<file path="src/rtl/adc_avg_pkg.sv">
// adc_avg_pkg: shared width, FSM state encoding and default alarm thresholds.
package adc_avg_pkg;
    localparam int ADC_W = 12;
    localparam logic [ADC_W-1:0] ALARM_HI_DEF = 12'd3000;
    localparam logic [ADC_W-1:0] ALARM_LO_DEF = 12'd2800;
    typedef enum logic [1:0] {IDLE, CAPTURE, ACCUM, PUBLISH} state_t;
endpackage

</file>
<file path="src/rtl/adc_chan_avg.sv">
// adc_chan_avg: per-channel sample register, boxcar accumulator with truncating average, and peak hold.
module adc_chan_avg
    import adc_avg_pkg::*;
#(
    parameter int AVG_LOG2  = 4,
    parameter int PEAK_HOLD = 256
) (
    input  logic             clock,
    input  logic             reset_n,
    input  logic             capture,
    input  logic             accum,
    input  logic             publish,
    input  logic [ADC_W-1:0] din,
    output logic [ADC_W-1:0] avg_next,
    output logic [ADC_W-1:0] peak
);
    localparam int ACC_W = ADC_W + AVG_LOG2;
    localparam int HOLD_W = (PEAK_HOLD > 1) ? $clog2(PEAK_HOLD) : 1;
    localparam logic [HOLD_W-1:0] HOLD_LAST = HOLD_W'(PEAK_HOLD - 1);
    logic [ADC_W-1:0]  s;
    logic [ACC_W-1:0]  acc;
    logic [ACC_W-1:0]  sum;
    logic [HOLD_W-1:0] hold;
    // sum already includes the final sample, so the average is ready in the publishing ACCUM cycle
    assign sum      = acc + ACC_W'(s);
    assign avg_next = ADC_W'(sum >> AVG_LOG2);
    always_ff @(posedge clock) begin
        if (!reset_n) begin
            s    <= '0;
            acc  <= '0;
            peak <= '0;
            hold <= '0;
        end else begin
            if (capture) s <= din;
            if (accum) begin
                acc <= publish ? '0 : sum;
                if (s > peak || hold == HOLD_LAST) begin
                    peak <= s;
                    hold <= '0;
                end else begin
                    hold <= hold + 1'b1;
                end
            end
        end
    end
endmodule

</file>
<file path="src/rtl/adc_avg_peak.sv">
// adc_avg_peak: sample tick, capture/accumulate/publish FSM, per-channel averaging and channel-1 alarm.
// Define ALARM_LATCH_EN for a sticky alarm that only alarm_clr releases.
module adc_avg_peak
    import adc_avg_pkg::*;
#(
    parameter int               SAMPLE_DIV = 1024,
    parameter int               AVG_LOG2   = 4,
    parameter int               PEAK_HOLD  = 256,
    parameter logic [ADC_W-1:0] ALARM_HI   = ALARM_HI_DEF,
    parameter logic [ADC_W-1:0] ALARM_LO   = ALARM_LO_DEF
) (
    input  logic             clock,
    input  logic             reset_n,
    input  logic [ADC_W-1:0] AIN1,
    input  logic [ADC_W-1:0] AIN2,
`ifdef ALARM_LATCH_EN
    input  logic             alarm_clr,
`endif
    output logic [ADC_W-1:0] avg1,
    output logic [ADC_W-1:0] avg2,
    output logic             avg_valid,
    output logic [ADC_W-1:0] peak1,
    output logic [ADC_W-1:0] peak2,
    output logic             alarm
);
    localparam int TICK_W = $clog2(SAMPLE_DIV);
    localparam int SMP_W = (AVG_LOG2 > 0) ? AVG_LOG2 : 1;
    localparam logic [SMP_W-1:0] SMP_LAST = SMP_W'((1 << AVG_LOG2) - 1);
    state_t            state;
    logic [TICK_W-1:0] tick_cnt;
    logic [SMP_W-1:0]  smp_cnt;
    logic              tick;
    logic              capture;
    logic              accum;
    logic              publish;
    logic              alarm_d;
    logic [ADC_W-1:0]  avg1_next;
    logic [ADC_W-1:0]  avg2_next;
    assign tick    = tick_cnt == TICK_W'(SAMPLE_DIV - 1);
    assign capture = state == CAPTURE;
    assign accum   = state == ACCUM;
    assign publish = accum && smp_cnt == SMP_LAST;
`ifdef ALARM_LATCH_EN
    assign alarm_d = (publish && avg1_next >= ALARM_HI) || (alarm && !alarm_clr);
`else
    assign alarm_d = publish ? (avg1_next >= ALARM_HI || (alarm && avg1_next >= ALARM_LO)) : alarm;
`endif
    adc_chan_avg #(.AVG_LOG2(AVG_LOG2), .PEAK_HOLD(PEAK_HOLD)) u_ch1 (
        .clock(clock), .reset_n(reset_n), .capture(capture), .accum(accum), .publish(publish),
        .din(AIN1), .avg_next(avg1_next), .peak(peak1)
    );
    adc_chan_avg #(.AVG_LOG2(AVG_LOG2), .PEAK_HOLD(PEAK_HOLD)) u_ch2 (
        .clock(clock), .reset_n(reset_n), .capture(capture), .accum(accum), .publish(publish),
        .din(AIN2), .avg_next(avg2_next), .peak(peak2)
    );
    // The final ACCUM cycle writes the averages, so avg_valid is high during PUBLISH.
    always_ff @(posedge clock) begin
        if (!reset_n) begin
            state     <= IDLE;
            tick_cnt  <= '0;
            smp_cnt   <= '0;
            avg1      <= '0;
            avg2      <= '0;
            avg_valid <= 1'b0;
            alarm     <= 1'b0;
        end else begin
            state     <= (state == IDLE) ? (tick ? CAPTURE : IDLE) : capture ? ACCUM : publish ? PUBLISH : IDLE;
            tick_cnt  <= tick ? '0 : tick_cnt + 1'b1;
            if (accum) smp_cnt <= publish ? '0 : smp_cnt + 1'b1;
            if (publish) begin
                avg1 <= avg1_next;
                avg2 <= avg2_next;
            end
            avg_valid <= publish;
            alarm     <= alarm_d;
        end
    end
endmodule

</file>
<file path="config.mk">
export PLATFORM = ihp-sg13g2
export DESIGN_NAME = adc_avg_peak
export DESIGN_NICKNAME = d
export VERILOG_FILES = /design/src/rtl/adc_avg_pkg.sv /design/src/rtl/adc_chan_avg.sv /design/src/rtl/adc_avg_peak.sv
export SDC_FILE = /design/constraint.sdc
export NUM_CORES = 1
export LEC_CHECK = 0
export BUFFER_PORTS_ARGS = -buffer_cell sg13g2_buf_4
export CORE_MARGIN = 18
export CORE_UTILIZATION = 49
export CTS_BUF_LIST = sg13g2_buf_4 sg13g2_buf_8
export CTS_CLUSTER_DIAMETER = 150
export DETAILED_ROUTE_END_ITERATION = 10
export PLACE_DENSITY = 0.69
export REMOVE_ABC_BUFFERS = 1
export SETUP_SLACK_MARGIN = 0.5
export SLEW_MARGIN = 20
export SYNTH_ARGS = -nofsm -noshare
export SYNTH_HDL_FRONTEND = slang
export SYNTH_SLANG_ARGS = --single-unit
</file>
<file path="constraint.sdc">
create_clock -name clock -period 3.8 [get_ports clock]
set_input_delay 0.19 -clock clock [delete_from_list [all_inputs] [get_ports clock]]
set_output_delay 0.19 -clock clock [all_outputs]
set_load 0.01 [all_outputs]
</file>
---- After elaboration in Yosys (flattened, before gate mapping) ----
Cells that the tools add are included.
storage, ports and cells
  flip-flop bits (word level) ............. 138
  bits of input ports ..................... 26
  output and inout bits ................... 50
  logic and storage cells ................. 50
cells by class
  equality and inequality tests ........... 6
  add/sub/neg operators ................... 6
  bitwise operators ....................... 1
  multiplexer cells ....................... 9
  reduce and logical (&&, ||, !) cells .... 9
  order comparisons ....................... 4
operators with widths
  operator                                              number
  adder 16 x 12 -> 16 bit                               2
  two-way mux 16 bit                                    2
  >= comparator 12 bit (second input constant)          2
  > comparator 12 bit                                   2
  adder 8 x 1 -> 8 bit (second input constant)          2
  equality test 8 bit (second input constant)           2
  two-way mux 8 bit                                     2
  adder 10 x 1 -> 10 bit (second input constant)        1
  equality test 10 bit (second input constant)          1
  two-way mux 2 bit                                     3
  adder 4 x 1 -> 4 bit (second input constant)          1
  equality test 4 bit (second input constant)           1
  two-way mux 4 bit                                     1
  AND reduction 2 bit                                   2
  logical OR 1 bit                                      3
  equality test 2 x 1 -> 1 bit (second input constant)  1
  equality test 2 bit (second input constant)           1
  logical AND 1 bit                                     2
  logical NOT 2 bit                                     1
  OR reduction 2 bit                                    1
  two-way mux 1 bit                                     1
  inverter 1 bit                                        1

---- Depth between registers and ports, before layout ----
Gate-level depths: netlist of run 1.
  word-level depth ........................ 5
  mapped depth ............................ 13
  gate-level depth less buffers ........... 10

---- By module ----
Synthesis of run 1 repeated with hierarchy kept, for this count alone.
unflattened totals
  cells, all modules ...................... 941
  area, all modules ....................... 14,929.7 um2
by module, submodules not included
  module        sequential area each (um2)  cells each  area each (um2)  instances
  adc_chan_avg  2,351.5                     388         5,673.1          2
  adc_avg_peak  2,057.5                     165         3,583.4          1

---- Least setup slack after synthesis of run 1 ----
Ideal clock, no wire load.
  path kind ............................... reg2reg
  start ................................... register u_ch2.s[0]
  end ..................................... register u_ch2.acc[13]
  arrival time ............................ 1.761 ns
  path slack .............................. 1.913 ns
  data required time ...................... 3.674 ns
  buffers on the path ..................... 1
  cell stages (with the launch flop) ...... 12
  library setup time ...................... 0.126 ns
  period minus slack after synthesis ...... 1.887 ns
  cells stage by stage .................... dfrbpq_1 buf_16 nand2_2 o21ai_1 a221oi_1 a221oi_1 o21ai_1 a221oi_1 nor4_2 nor4_1 mux2_1 a21oi_1
between the ends
  cells in the longest elaborated chain, start to end .. 2
ends and longest elaborated chain
  item                      RTL line            text
  start: declaration        adc_chan_avg.sv:20  logic [ADC_W-1:0] s;
  start signal: assignment  adc_chan_avg.sv:34  if (capture) s <= din;
  adder 16 x 12 -> 16 bit   adc_chan_avg.sv:25  assign sum = acc + ACC_W'(s);
  two-way mux 16 bit        adc_chan_avg.sv:36  acc <= publish ? '0 : sum;
  end signal: assignment    adc_chan_avg.sv:36
  end: declaration          adc_chan_avg.sv:21  logic [ACC_W-1:0] acc;
Every way passes these cells.
A chain may end at the register's enable or synchronous reset.

---- Worst setup path after layout of run 1 ----
  start ................................... register state[1]
  end ..................................... register u_ch1.peak[4]
between the ends
  cells in the longest elaborated chain, start to end .. 2
ends and longest elaborated chain
  item                                  RTL line            text
  start: declaration                    adc_avg_peak.sv:29  state_t state;
  start signal: assignment              adc_avg_peak.sv:67  state <= (state == IDLE) ? (tick ? CAPTURE : IDLE) : capture ? ACCUM : publish ? PUBLISH : IDLE;
  equality test 2 bit                   adc_avg_peak.sv:41  assign accum = state == ACCUM;
  AND reduction 2 bit (no source line)  --
  end signal: assignment                adc_chan_avg.sv:38  peak <= s;
  end: declaration                      adc_chan_avg.sv:15  output logic [ADC_W-1:0] peak
Every way passes these cells.

==> results of run 1 <==
logic make-up after synthesis:
| logic type | synth area share [%] |
|---|---|
| AO/OA/AOI/OAI | 13.41 |
| XOR/XNOR | 8.031 |
| flip-flops | 45.07 |
| AND/OR/NAND/NOR | 26.42 |
| other | 0.04838 |
| multiplexers | 0.6048 |
| buffers and inverters | 6.423 |
cell type report:
class | instances | area [um^2] | area share [%]
timing repair buffer | 137 | 1539 | 8.562
inverter | 34 | 188.7 | 1.050
tie | 138 | 1002 | 5.574
sequential | 138 | 6760 | 37.62
clock inverter | 10 | 54.43 | 0.3029
multi-input combinational | 755 | 7270 | 40.46
clock buffer | 49 | 1156 | 6.432
Yosys cell counts:
cell | n | area (um^2)
a21o_1 | 16 | 203.2
a21oi_1 | 99 | 898.1
a221oi_1 | 8 | 116.1
a22oi_1 | 23 | 249.5
and2_1 | 22 | 199.6
and3_1 | 7 | 88.91
and4_1 | 5 | 72.58
buf_1 | 69 | 500.8
buf_16 | 1 | 45.36
buf_2 | 3 | 27.22
buf_4 | 9 | 130.6
buf_8 | 3 | 70.76
dfrbpq_1 | 138 | 6760
inv_1 | 32 | 174.2
inv_2 | 2 | 14.52
mux2_1 | 5 | 90.72
nand2_1 | 123 | 892.7
nand2_2 | 1 | 10.89
nand2b_1 | 63 | 571.5
nand3_1 | 38 | 344.7
nand3b_1 | 6 | 76.20
nand4_1 | 13 | 141.5
nor2_1 | 106 | 769.3
nor2_2 | 1 | 10.89
nor2b_1 | 16 | 145.2
nor3_1 | 30 | 272.2
nor3_2 | 1 | 16.33
nor4_1 | 10 | 108.9
nor4_2 | 4 | 87.09
o21ai_1 | 60 | 544.3
or2_1 | 11 | 99.79
or3_1 | 2 | 25.40
or4_1 | 2 | 29.03
tiehi | 1 | 7.258
xnor2_1 | 54 | 783.8
xor2_1 | 29 | 420.9
worst max-delay path: stages, from the launching register on:
cell	delay (ps)
dfrbpq_1	200
nor2b_1	350
and3_1	240
nand3_1	130
nor2_1	170
nand4_1	190
nand4_1	90
o21ai_1	100
buf_1	150
buf_1	160
buf_1	160
nand2b_1	110
a21oi_1	80
routing by layer:
metal	GRT usage, %	vias up
Metal2	20.94	3122
Metal4	0.04979	0
Metal3	13.51	85
Metal1	-	3842
Metal5	0	-
where the power goes:
group          internal (mW)  switching, mW
Clock                  0.950          0.488
Sequential              1.97        0.00212
Combinational         0.0180         0.0352
Total                   2.94          0.525
state kept, by name, indices dropped and copies added, names as in the netlist:
name        count
u_ch1.acc      16
u_ch2.acc      16
avg1           12
avg2           12
u_ch1.peak     12
u_ch1.s        12
u_ch2.peak     12
u_ch2.s        12
tick_cnt       10
u_ch1.hold      8
u_ch2.hold      8
smp_cnt         4
state           2
alarm           1
avg_valid       1
path summary, 6_finish.rpt:
kind                               startpoint       endpoint  slack [ps]
worst max-delay path                 state[1]  u_ch1.peak[4]        1550
worst min-delay path                  AIN2[3]     u_ch2.s[3]          60
worst max register to register       state[1]  u_ch1.peak[4]        1550
worst min register to register  u_ch2.hold[7]  u_ch2.hold[7]         290
==> results.md, run 1 <==
- Status: finished with violations
- Violated checks: fanout limit
- CTS Buffer Depth: 3
- Cells on Worst Hold Path: 3
- I/O Buffers: 75
- DR WL Metal4: 457 um
- Worst-skew pair later-pin latency: 300 ps
- Critical path class: reg -> reg
- Post-layout util: 59.15%
- Final instance area: 17970 um^2
- CP endpoint kind: flip-flop
- Seq cells post-synth: 138
- I/O Pins: 76
- Worst slew margin: 78.92%
- Tot Pwr: 3.466 mW
- Initial Util: 49.38%
- Diodes inserted: 0
- Via/cell ratio: 5.590
- Leakage: about 860 nW
- Max cap viols: 0
- Area growth syn-to-layout: 19.79%
- Die height: between 200 and 250 um
- Die Span X: 211.0 um
- Final worst slack: around 1500 ps
- First-pass iteration count of the detailed router: 4
- Worst IR drop on VDD: 0.003055 V
- Critical Path Source Type: flip-flop
- Placed inst area: 16760 um^2
- Most frequent cells in the layout: dfrbpq_1, tiehi, nand2_1
- Total gr overflow: 0
- WHS: ~56 ps
- Critical path arrival: 2430 ps
- Row count: 46
- Gr usage total: between 8 and 9%
- Setup TNS: 0 ps
- Post-DP HPWL: between 20000 and 25000 um
- Routed wire length: 27300 um
- Count of cell types in the netlist: 36
- PD cells: 192.9 nW/um^2
- Critical path data required time: around 4000 ps
- Synth Instances: just over 1000
- DRC: 0
- Worst-path fanout max: 8
- DRT iter0 DRCs: 309
- Dpl ws: 1587 ps
- Final Hold Viols: 0
- Final Max Slew Viols: 0
- Post-CTS Hold Buffers: 0
- Cell Area, Synth: 15000 um^2
- Routed vias: 7049
- Reg2reg path depth: 12
- Final setup violation count: 0
- WL/cell: 21.65 um
- CTS tree: built
- Well Taps: 0
- Syn Area/Cell: about 15 um^2
- Final Cycle Share: 59.27%
- Num CTS Buffers: between 40 and 50
- Max-fanout violation count: 1
- Register area share after synthesis: between 40% and 50%
- Worst slew pin tran: 528.6 ps
- CTS resizes: 0
- Share of cells above drive strength 1: 10.55%
- Setup Fix Bufs, Post-CTS: 0
- H-tree depth: 5
- Count of nets after finishing: 1279
- Top Layer Used: Metal4
- Reg clk slew, reported paths: 30 ps
- Worst min path class: in -> reg
- Dpl cells: between 1000 and 1500
- Initial antenna violation count: 0
- Post-Layout Cell Count: around 1300
- Routed length on Metal2: 14590 um
- Clk root buf: buf_8
- F_max: 444.0 MHz
- DR WL Metal3: 12260 um
- First-pass GRT wire length: 45040 um
- TritonCTS Sinks: roughly 140
- Largest net degree at the start of global routing: 17
- GP Congestion: 0.4901
- Vias in the first global route: roughly 7400
- Min cycle time layout: 2252 ps
- Syn. warnings: 1
- Filler Cells Inserted: 1691
- RSZ-0062 raised after global routing: no
- Final ANT Viol Nets: 0
- Die area: around 45000 um^2
- Worst Clk Skew: 6.377 ps
- Total core area: 30380 um^2
Note: power is estimated with default switching activity, not from simulation.
==> run 2, diff against run 1 <==
==> constraint.sdc (replaced) <==
create_clock -name clock -period 2.3 [get_ports clock]
set_input_delay 0.115 -clock clock [delete_from_list [all_inputs] [get_ports clock]]
set_output_delay 0.115 -clock clock [all_outputs]
set_load 0.01 [all_outputs]
==> run 2 against run 1 <==
  * The run still ends with fanout limit unresolved
  * Final area grew 6.7%
  * Routed wire length grew 6.7%
  * Worst setup slack lost 1000 ps
  * Worst hold slack gained 230 ps
  * Global-route usage grew 0.17 points
  * Critical path depth is the same
  * Via count grew 5.8%
  * Critical path type unchanged
  * Highest routed layer is now Metal5
==> results.md, run 2 (synthesis gave the netlist of run 1 again) <==
- Status: finished with violations
- Violated checks: fanout limit
- Count of nets after finishing: 1368 (+7.0%)
- Post-DP HPWL: 20980 um (+1.6%)
- CTS Buffer Depth: 3 (unchanged)
- Worst min path class: reg -> reg
- Worst-path fanout max: 5 (-3)
- Final ANT Viol Nets: 0 (unchanged)
- First-pass GRT wire length: 45820 um (+1.7%)
- Total gr overflow: 0 (unchanged)
- Vias in the first global route: 7437 (+1.1%)
- Die height: 211.0 um (unchanged)
- Clk root buf: buf_8
- Routed wire length: 29130 um (+6.7%)
- Worst slew pin tran: 495.5 ps (-33.07 ps)
- Filler Cells Inserted: 1625 (-3.9%)
- Post-Layout Cell Count: 1350 (+7.1%)
- CP endpoint kind: flip-flop
- TritonCTS Sinks: 138 (unchanged)
- Worst Clk Skew: 9.932 ps (+3.555 ps)
- Largest net degree at the start of global routing: 17 (unchanged)
- Max-fanout violation count: 1 (unchanged)
- F_max: 555.1 MHz (+25%)
- Routed vias: 7456 (+5.8%)
- Leakage: 799.8 nW (-6.6%)
- WL/cell: 21.58 um (-0.33%)
- CTS tree: built
- Critical path data required time: 2460 ps (-1510 ps)
- Worst slew margin: 80.24% (+1.3 points)
- Critical path arrival: 1960 ps (-470 ps)
- Initial Util: 49.38% (unchanged)
- Die Span X: 211.0 um (unchanged)
- Gr usage total: 8.593% (+0.17 points)
- RSZ-0062 raised after global routing: yes
- H-tree depth: 5 (unchanged)
- I/O Pins: 76 (unchanged)
- Biggest regs: u_ch1.acc (16), u_ch2.acc (16)
- Max cap viols: 0 (unchanged)
- Critical Path Source Type: flip-flop
- I/O Buffers: 75 (unchanged)
- Total core area: 30380 um^2 (unchanged)
- Final instance area: 19170 um^2 (+6.7%)
- Row count: 46 (unchanged)
- Reg clk slew, reported paths: 20 ps (about the same)
- PD cells: 299.3 nW/um^2 (+55%)
- Diodes inserted: 0 (unchanged)
- Well Taps: 0 (unchanged)
- Placed inst area: 16810 um^2 (+0.28%)
- Final Max Slew Viols: 0 (unchanged)
- Worst IR drop on VDD: 0.004853 V (+59%)
- Final Cycle Share: 78.33% (+19 points)
- Commonest non-fill, non-tap cell in the layout: tiehi
- Die area: 44510 um^2 (unchanged)
- Most frequent cells in the layout: tiehi, nand2_1, dfrbpq_1
- GP Congestion: 0.4924 (+0.47%)
- Area growth syn-to-layout: 27.81%
- Share of cells above drive strength 1: 16.30% (+5.7 points)
- DRC: 0 (unchanged)
- Num CTS Buffers: 49 (unchanged)
- Initial antenna violation count: 0 (unchanged)
- Worst-skew pair later-pin latency: 310 ps (about the same)
- Dpl cells: 1208 (+0.50%)
- Min cycle time layout: 1802 ps (-450.9 ps)
- Via/cell ratio: 5.523 (-1.2%)
- First-pass iteration count of the detailed router: 5 (+1)
- Final setup violation count: 0 (unchanged)
- Final Hold Viols: 0 (unchanged)
- Critical path class: reg -> reg
- DRT iter0 DRCs: 431 (+39%)
-- run 2: changes by cell type in the layout (fill, tap and decap cells not counted), sizes merged --
cell         previous run  this run
dlygate4sd3             0        25
buf                   186       250
-- run 2: cell type report --
cell class              count  area (um^2)  area share [%]
clock inverters            10        54.43          0.2839
clock buffers              49         1156           6.028
flip-flops and latches    138         6802           35.48
repair buffers            226         2495           13.01
tie cells                 138         1002           5.224
inverters                  34        192.3           1.003
multi-input cells         755         7472           38.97
-- run 2: final timing paths --
| kind | from | endpoint | slack (ps) | depth (start not counted) |
|---|---|---|---|---|
| hold / removal | u_ch2.hold[7] | u_ch2.hold[7] | 290 | 2 |
| setup reg to reg | u_ch2.acc[2] | u_ch2.acc[12] | 500 | 12 |
| setup / recovery | u_ch2.acc[2] | u_ch2.acc[12] | 500 | 12 |
| hold reg to reg | u_ch2.hold[7] | u_ch2.hold[7] | 290 | 2 |
-- run 2: through the flow --
step                total power, mW  setup WS [ps]  setup TNS [ps]  hold slack (ps)  utilization, %
floorplan                     3.328         -275.1           -7834            199.6               -
global placement              3.372          265.3               0            274.1           55.32
detailed placement            3.373          216.0               0            281.6           55.32
CTS                           5.766          496.9               0            284.8           61.31
global route                  5.902          375.3               0            294.6           63.11
finish                        5.739          498.5               0            289.0           63.11
-- run 2: layer usage --
metal,GRT usage (%),wire length [um],up-vias
Metal3,13.57,12550,137
Metal2,21.71,15850,3302
Metal4,0,726,2
Metal1,-,-,4015
Metal5,0,4,-
-- run 2: worst max-delay path, cell delays in order (launching register included) --
cell and delay, ps:
dfrbpq_2 190, or2_1 130, and2_1 80, a221oi_1 180, a221oi_1 90, o21ai_1 130
buf_2 130, a221oi_1 110, nor4_2 240, buf_1 130, nor3_2 50, and3_1 90
nor4_1 110
-- run 2: repair_timing --
action | 4_1_cts | 5_1_grt
setup endpoints to repair | 46 | 84
setup buffers | 16 | 42
hold buffers | 25 | 0
resized for setup | 14 | 67
endpoints found under the hold margin | 25 | 0
pin swaps | 10 | 52
-- run 2: report_power, final --
part / switching [mW] / total (mW) / internal, mW
sequential: 0.00351 / 3.26 / 3.26
clock: 0.790 / 2.36 / 1.57
combinational: 0.0628 / 0.116 / 0.0528
==> run 3, diff against run 2 <==
==> constraint.sdc (replaced) <==
create_clock -name clock -period 1.8 [get_ports clock]
set_input_delay 0.09 -clock clock [delete_from_list [all_inputs] [get_ports clock]]
set_output_delay 0.09 -clock clock [all_outputs]
set_load 0.01 [all_outputs]
==> run 3 against run 2 <==
  * The flow finishes with violations (fanout limit, setup timing)
  * First-iteration DRC count decreased by 13%
  * Cell count increased by 8.5%
  * Utilization increased by 5.9 points
  * Final area increased by 9.3%
  * Via count increased by 8.0%
  * Worst hold slack got worse by 250 ps
  * Sequential share of layout area decreased by 3.0 points
  * Worst setup slack got worse by 590 ps
  * Flip-flop and latch count unchanged
  * Routed wire length increased by 10%
  * Non-clock buffer count increased by 115
  * Critical path depth increased by 6
  * Highest routed layer unchanged
==> results.md, run 3 (synthesis gave the netlist of run 1 again) <==
- CTS Buffer Depth: 3 (unchanged)
- First-pass GRT wire length: 49450 um (+7.9%)
- Final worst slack: -92.28 ps (-590.7 ps)
- DR WL Metal3: 13500 um (+7.5%)
- Initial Util: 49.38% (unchanged)
- Critical path class: reg -> reg
- Hold Crit Start: reset_n
- Reg2reg path depth: 18 (+6)
- Routed wire length: 32170 um (+10%)
- Reg clk slew, reported paths: 30 ps (about the same)
- Final Cycle Share: 105.1% (+27 points)
- Worst slew margin: 89.93% (+9.7 points)
- Largest net degree at the start of global routing: 17 (unchanged)
- Worst path max stage delay: 200 ps (-40 ps)
- CTS tree: built
- Dpl cells: 1260 (+4.3%)
- Worst-path fanout max: 4 (-1)
- I/O Buffers: 75 (unchanged)
- Max cap viols: 0 (unchanged)
- Buf/Inv on CP: 11 (+9)
- Max-fanout violation count: 1 (unchanged)
- TritonCTS Sinks: 138 (unchanged)
- Via/cell ratio: 5.499 (-0.43%)
- Post-Layout Cell Count: 1465 (+8.5%)
- Die height: 211.0 um (unchanged)
- R2R Path Start: u_ch2.s[2]
- CP endpoint kind: flip-flop
- Worst min path class: in -> reg
- DRT iter0 DRCs: 375 (-13%)
- F_max: 528.5 MHz (-4.8%)
- Final ANT Viol Nets: 0 (unchanged)
- Initial antenna violation count: 0 (unchanged)
- Critical path data required time: 1970 ps (-490 ps)
- Delay-heaviest family, CP: buffers and inverters
- Critical path arrival: 2070 ps (+110 ps)
- Status: finished with violations
- Clk root buf: buf_8
- Post-DP HPWL: 21730 um (+3.6%)
- Critical Path Source Type: flip-flop
- I/O Pins: 76 (unchanged)
- Min cycle time layout: 1892 ps (+90.74 ps)
- WL/cell: 21.96 um (+1.8%)
- Share of cells above drive strength 1: 24.44% (+8.1 points)
- DRC: 0 (unchanged)
- Leakage: 738.9 nW (-7.6%)
- Worst-skew pair later-pin latency: 300 ps (about the same)
- H-tree depth: 5 (unchanged)
- GP Congestion: 0.4891 (-0.67%)
- WHS: 42.55 ps (-246.4 ps)
- Slowest-stage cell, CP: a221oi_1
- Final setup violation count: 11 (+11)
- Reg2Reg Setup Slack: -90 ps (-590 ps)
- First-pass iteration count of the detailed router: 4 (-1)
- Worst slew pin tran: 252.4 ps (-243.1 ps)
- Final Max Slew Viols: 0 (unchanged)
- Worst Clk Skew: 8.229 ps (-1.703 ps)
- Row count: 46 (unchanged)
- Commonest non-fill, non-tap cell in the layout: buf_1
- Num CTS Buffers: 49 (unchanged)
- RSZ-0062 raised after global routing: yes
- Hold endpoint: alarm
- Diodes inserted: 0 (unchanged)
- DR WL Metal4: 1083 um (+49%)
- Vias in the first global route: 8046 (+8.2%)
- Routed length on Metal2: 17550 um (+11%)
- Worst IR drop on VDD: 0.01438 V (+200%)
- Total gr overflow: 0 (unchanged)
- Well Taps: 0 (unchanged)
- Routed vias: 8056 (+8.0%)
- Count of nets after finishing: 1483 (+8.4%)
- Filler Cells Inserted: 1455 (-10%)
- Most used cell, CP: buf_1
- PD cells: 350.6 nW/um^2 (+17%)
- Post-layout util: 68.99% (+5.9 points)
- Biggest regs: u_ch1.acc (16), u_ch2.acc (16)
- Most frequent cells in the layout: buf_1, tiehi, dfrbpq_1
- Gr usage total: 9.246% (+0.65 points)
- Final Hold Viols: 0 (unchanged)
- Die Span X: 211.0 um (unchanged)
- CP cell instances: or2_1 -> and2_1 -> a221oi_1 -> buf_1 -> buf_1 -> buf_1 -> buf_1 -> buf_1 -> buf_1 -> buf_1 -> buf_2 -> buf_2 -> buf_2 -> xnor2_1 -> buf_1 -> o21ai_1 -> a22oi_1 -> nor2_1
- RR Endpoint: u_ch2.acc[4]
- Total core area: 30380 um^2 (unchanged)
- Die area: 44510 um^2 (unchanged)
- Cells on Worst Hold Path: 3 (+1)
- Area growth syn-to-layout: 39.71%
- Violated checks: fanout limit, setup timing
==> run 3: cell types whose count changed in the layout (fill, tap and decap cells not counted), sizes merged <==
cell,change
buf,+115
==> run 3: final cells by class <==
class	instances	area (um^2)	area share, %
multi-input combinational	755	7847	37.44
inverter	34	188.7	0.9004
clock inverter	10	54.43	0.2597
timing repair buffer	341	3910	18.66
sequential	138	6800	32.45
clock buffer	49	1156	5.515
tie	138	1002	4.779
==> run 3: worst reg2reg max path, stage by stage (launching register included) <==
cell,delay (ps)
dfrbpq_2,190
or2_1,130
and2_1,80
a221oi_1,200
buf_1,120
buf_1,70
buf_1,60
buf_1,60
buf_1,60
buf_1,70
buf_1,60
buf_2,70
buf_2,70
buf_2,70
xnor2_1,90
buf_1,90
o21ai_1,100
a22oi_1,90
nor2_1,70
==> run 3: timing repair <==
action,CTS,global route
setup endpoints to repair,107,109
setup buffers,91,30
resized for setup,104,126
pin swaps,97,100
endpoints found under the hold margin,25,0
hold buffers,25,0
==> run 3: where the power goes <==
part,internal (mW),switching (mW)
Clock,2.00,1.01
Sequential,4.17,0.00448
Combinational,0.0715,0.0882
Total,6.24,1.10
==> run 3: how the worst max path moves through the flow <==
stage,cells past startpoint,slack [ps],endpoint,startpoint
after floorplan,8,-780,u_ch1.acc[10],state[1]
after global placement,11,-10,avg2[11],u_ch2.acc[0]
after detailed placement,11,-70,u_ch2.acc[13],u_ch2.acc[0]
after CTS,12,7,u_ch2.acc[14],u_ch2.acc[2]
after global routing,18,-260,u_ch2.acc[4],u_ch2.s[2]
final,18,-90,u_ch2.acc[4],u_ch2.s[2]
==> run 3: per-layer routing <==
metal	vias to the layer above	track usage [%]	part of all wire (%)
Metal1	4258	-	-
Metal2	3612	23.53	55
Metal3	183	14.47	42
Metal4	3	0	3.4
Metal5	-	0	0.12
==> run 3: per-stage QoR <==
stage | TNS, ps | total power [mW] | instance area (um^2) | setup slack [ps]
after floorplan | -42430 | 4.253 | 15220 | -775.1
after global placement | -12.70 | 4.312 | 17320 | -12.70
after detailed placement | -147.8 | 4.313 | 17320 | -65.80
after CTS | 0 | 7.363 | 20120 | 7.448
after global routing | -2982 | 7.551 | 20960 | -259.4
final | -567.7 | 7.348 | 20960 | -92.28
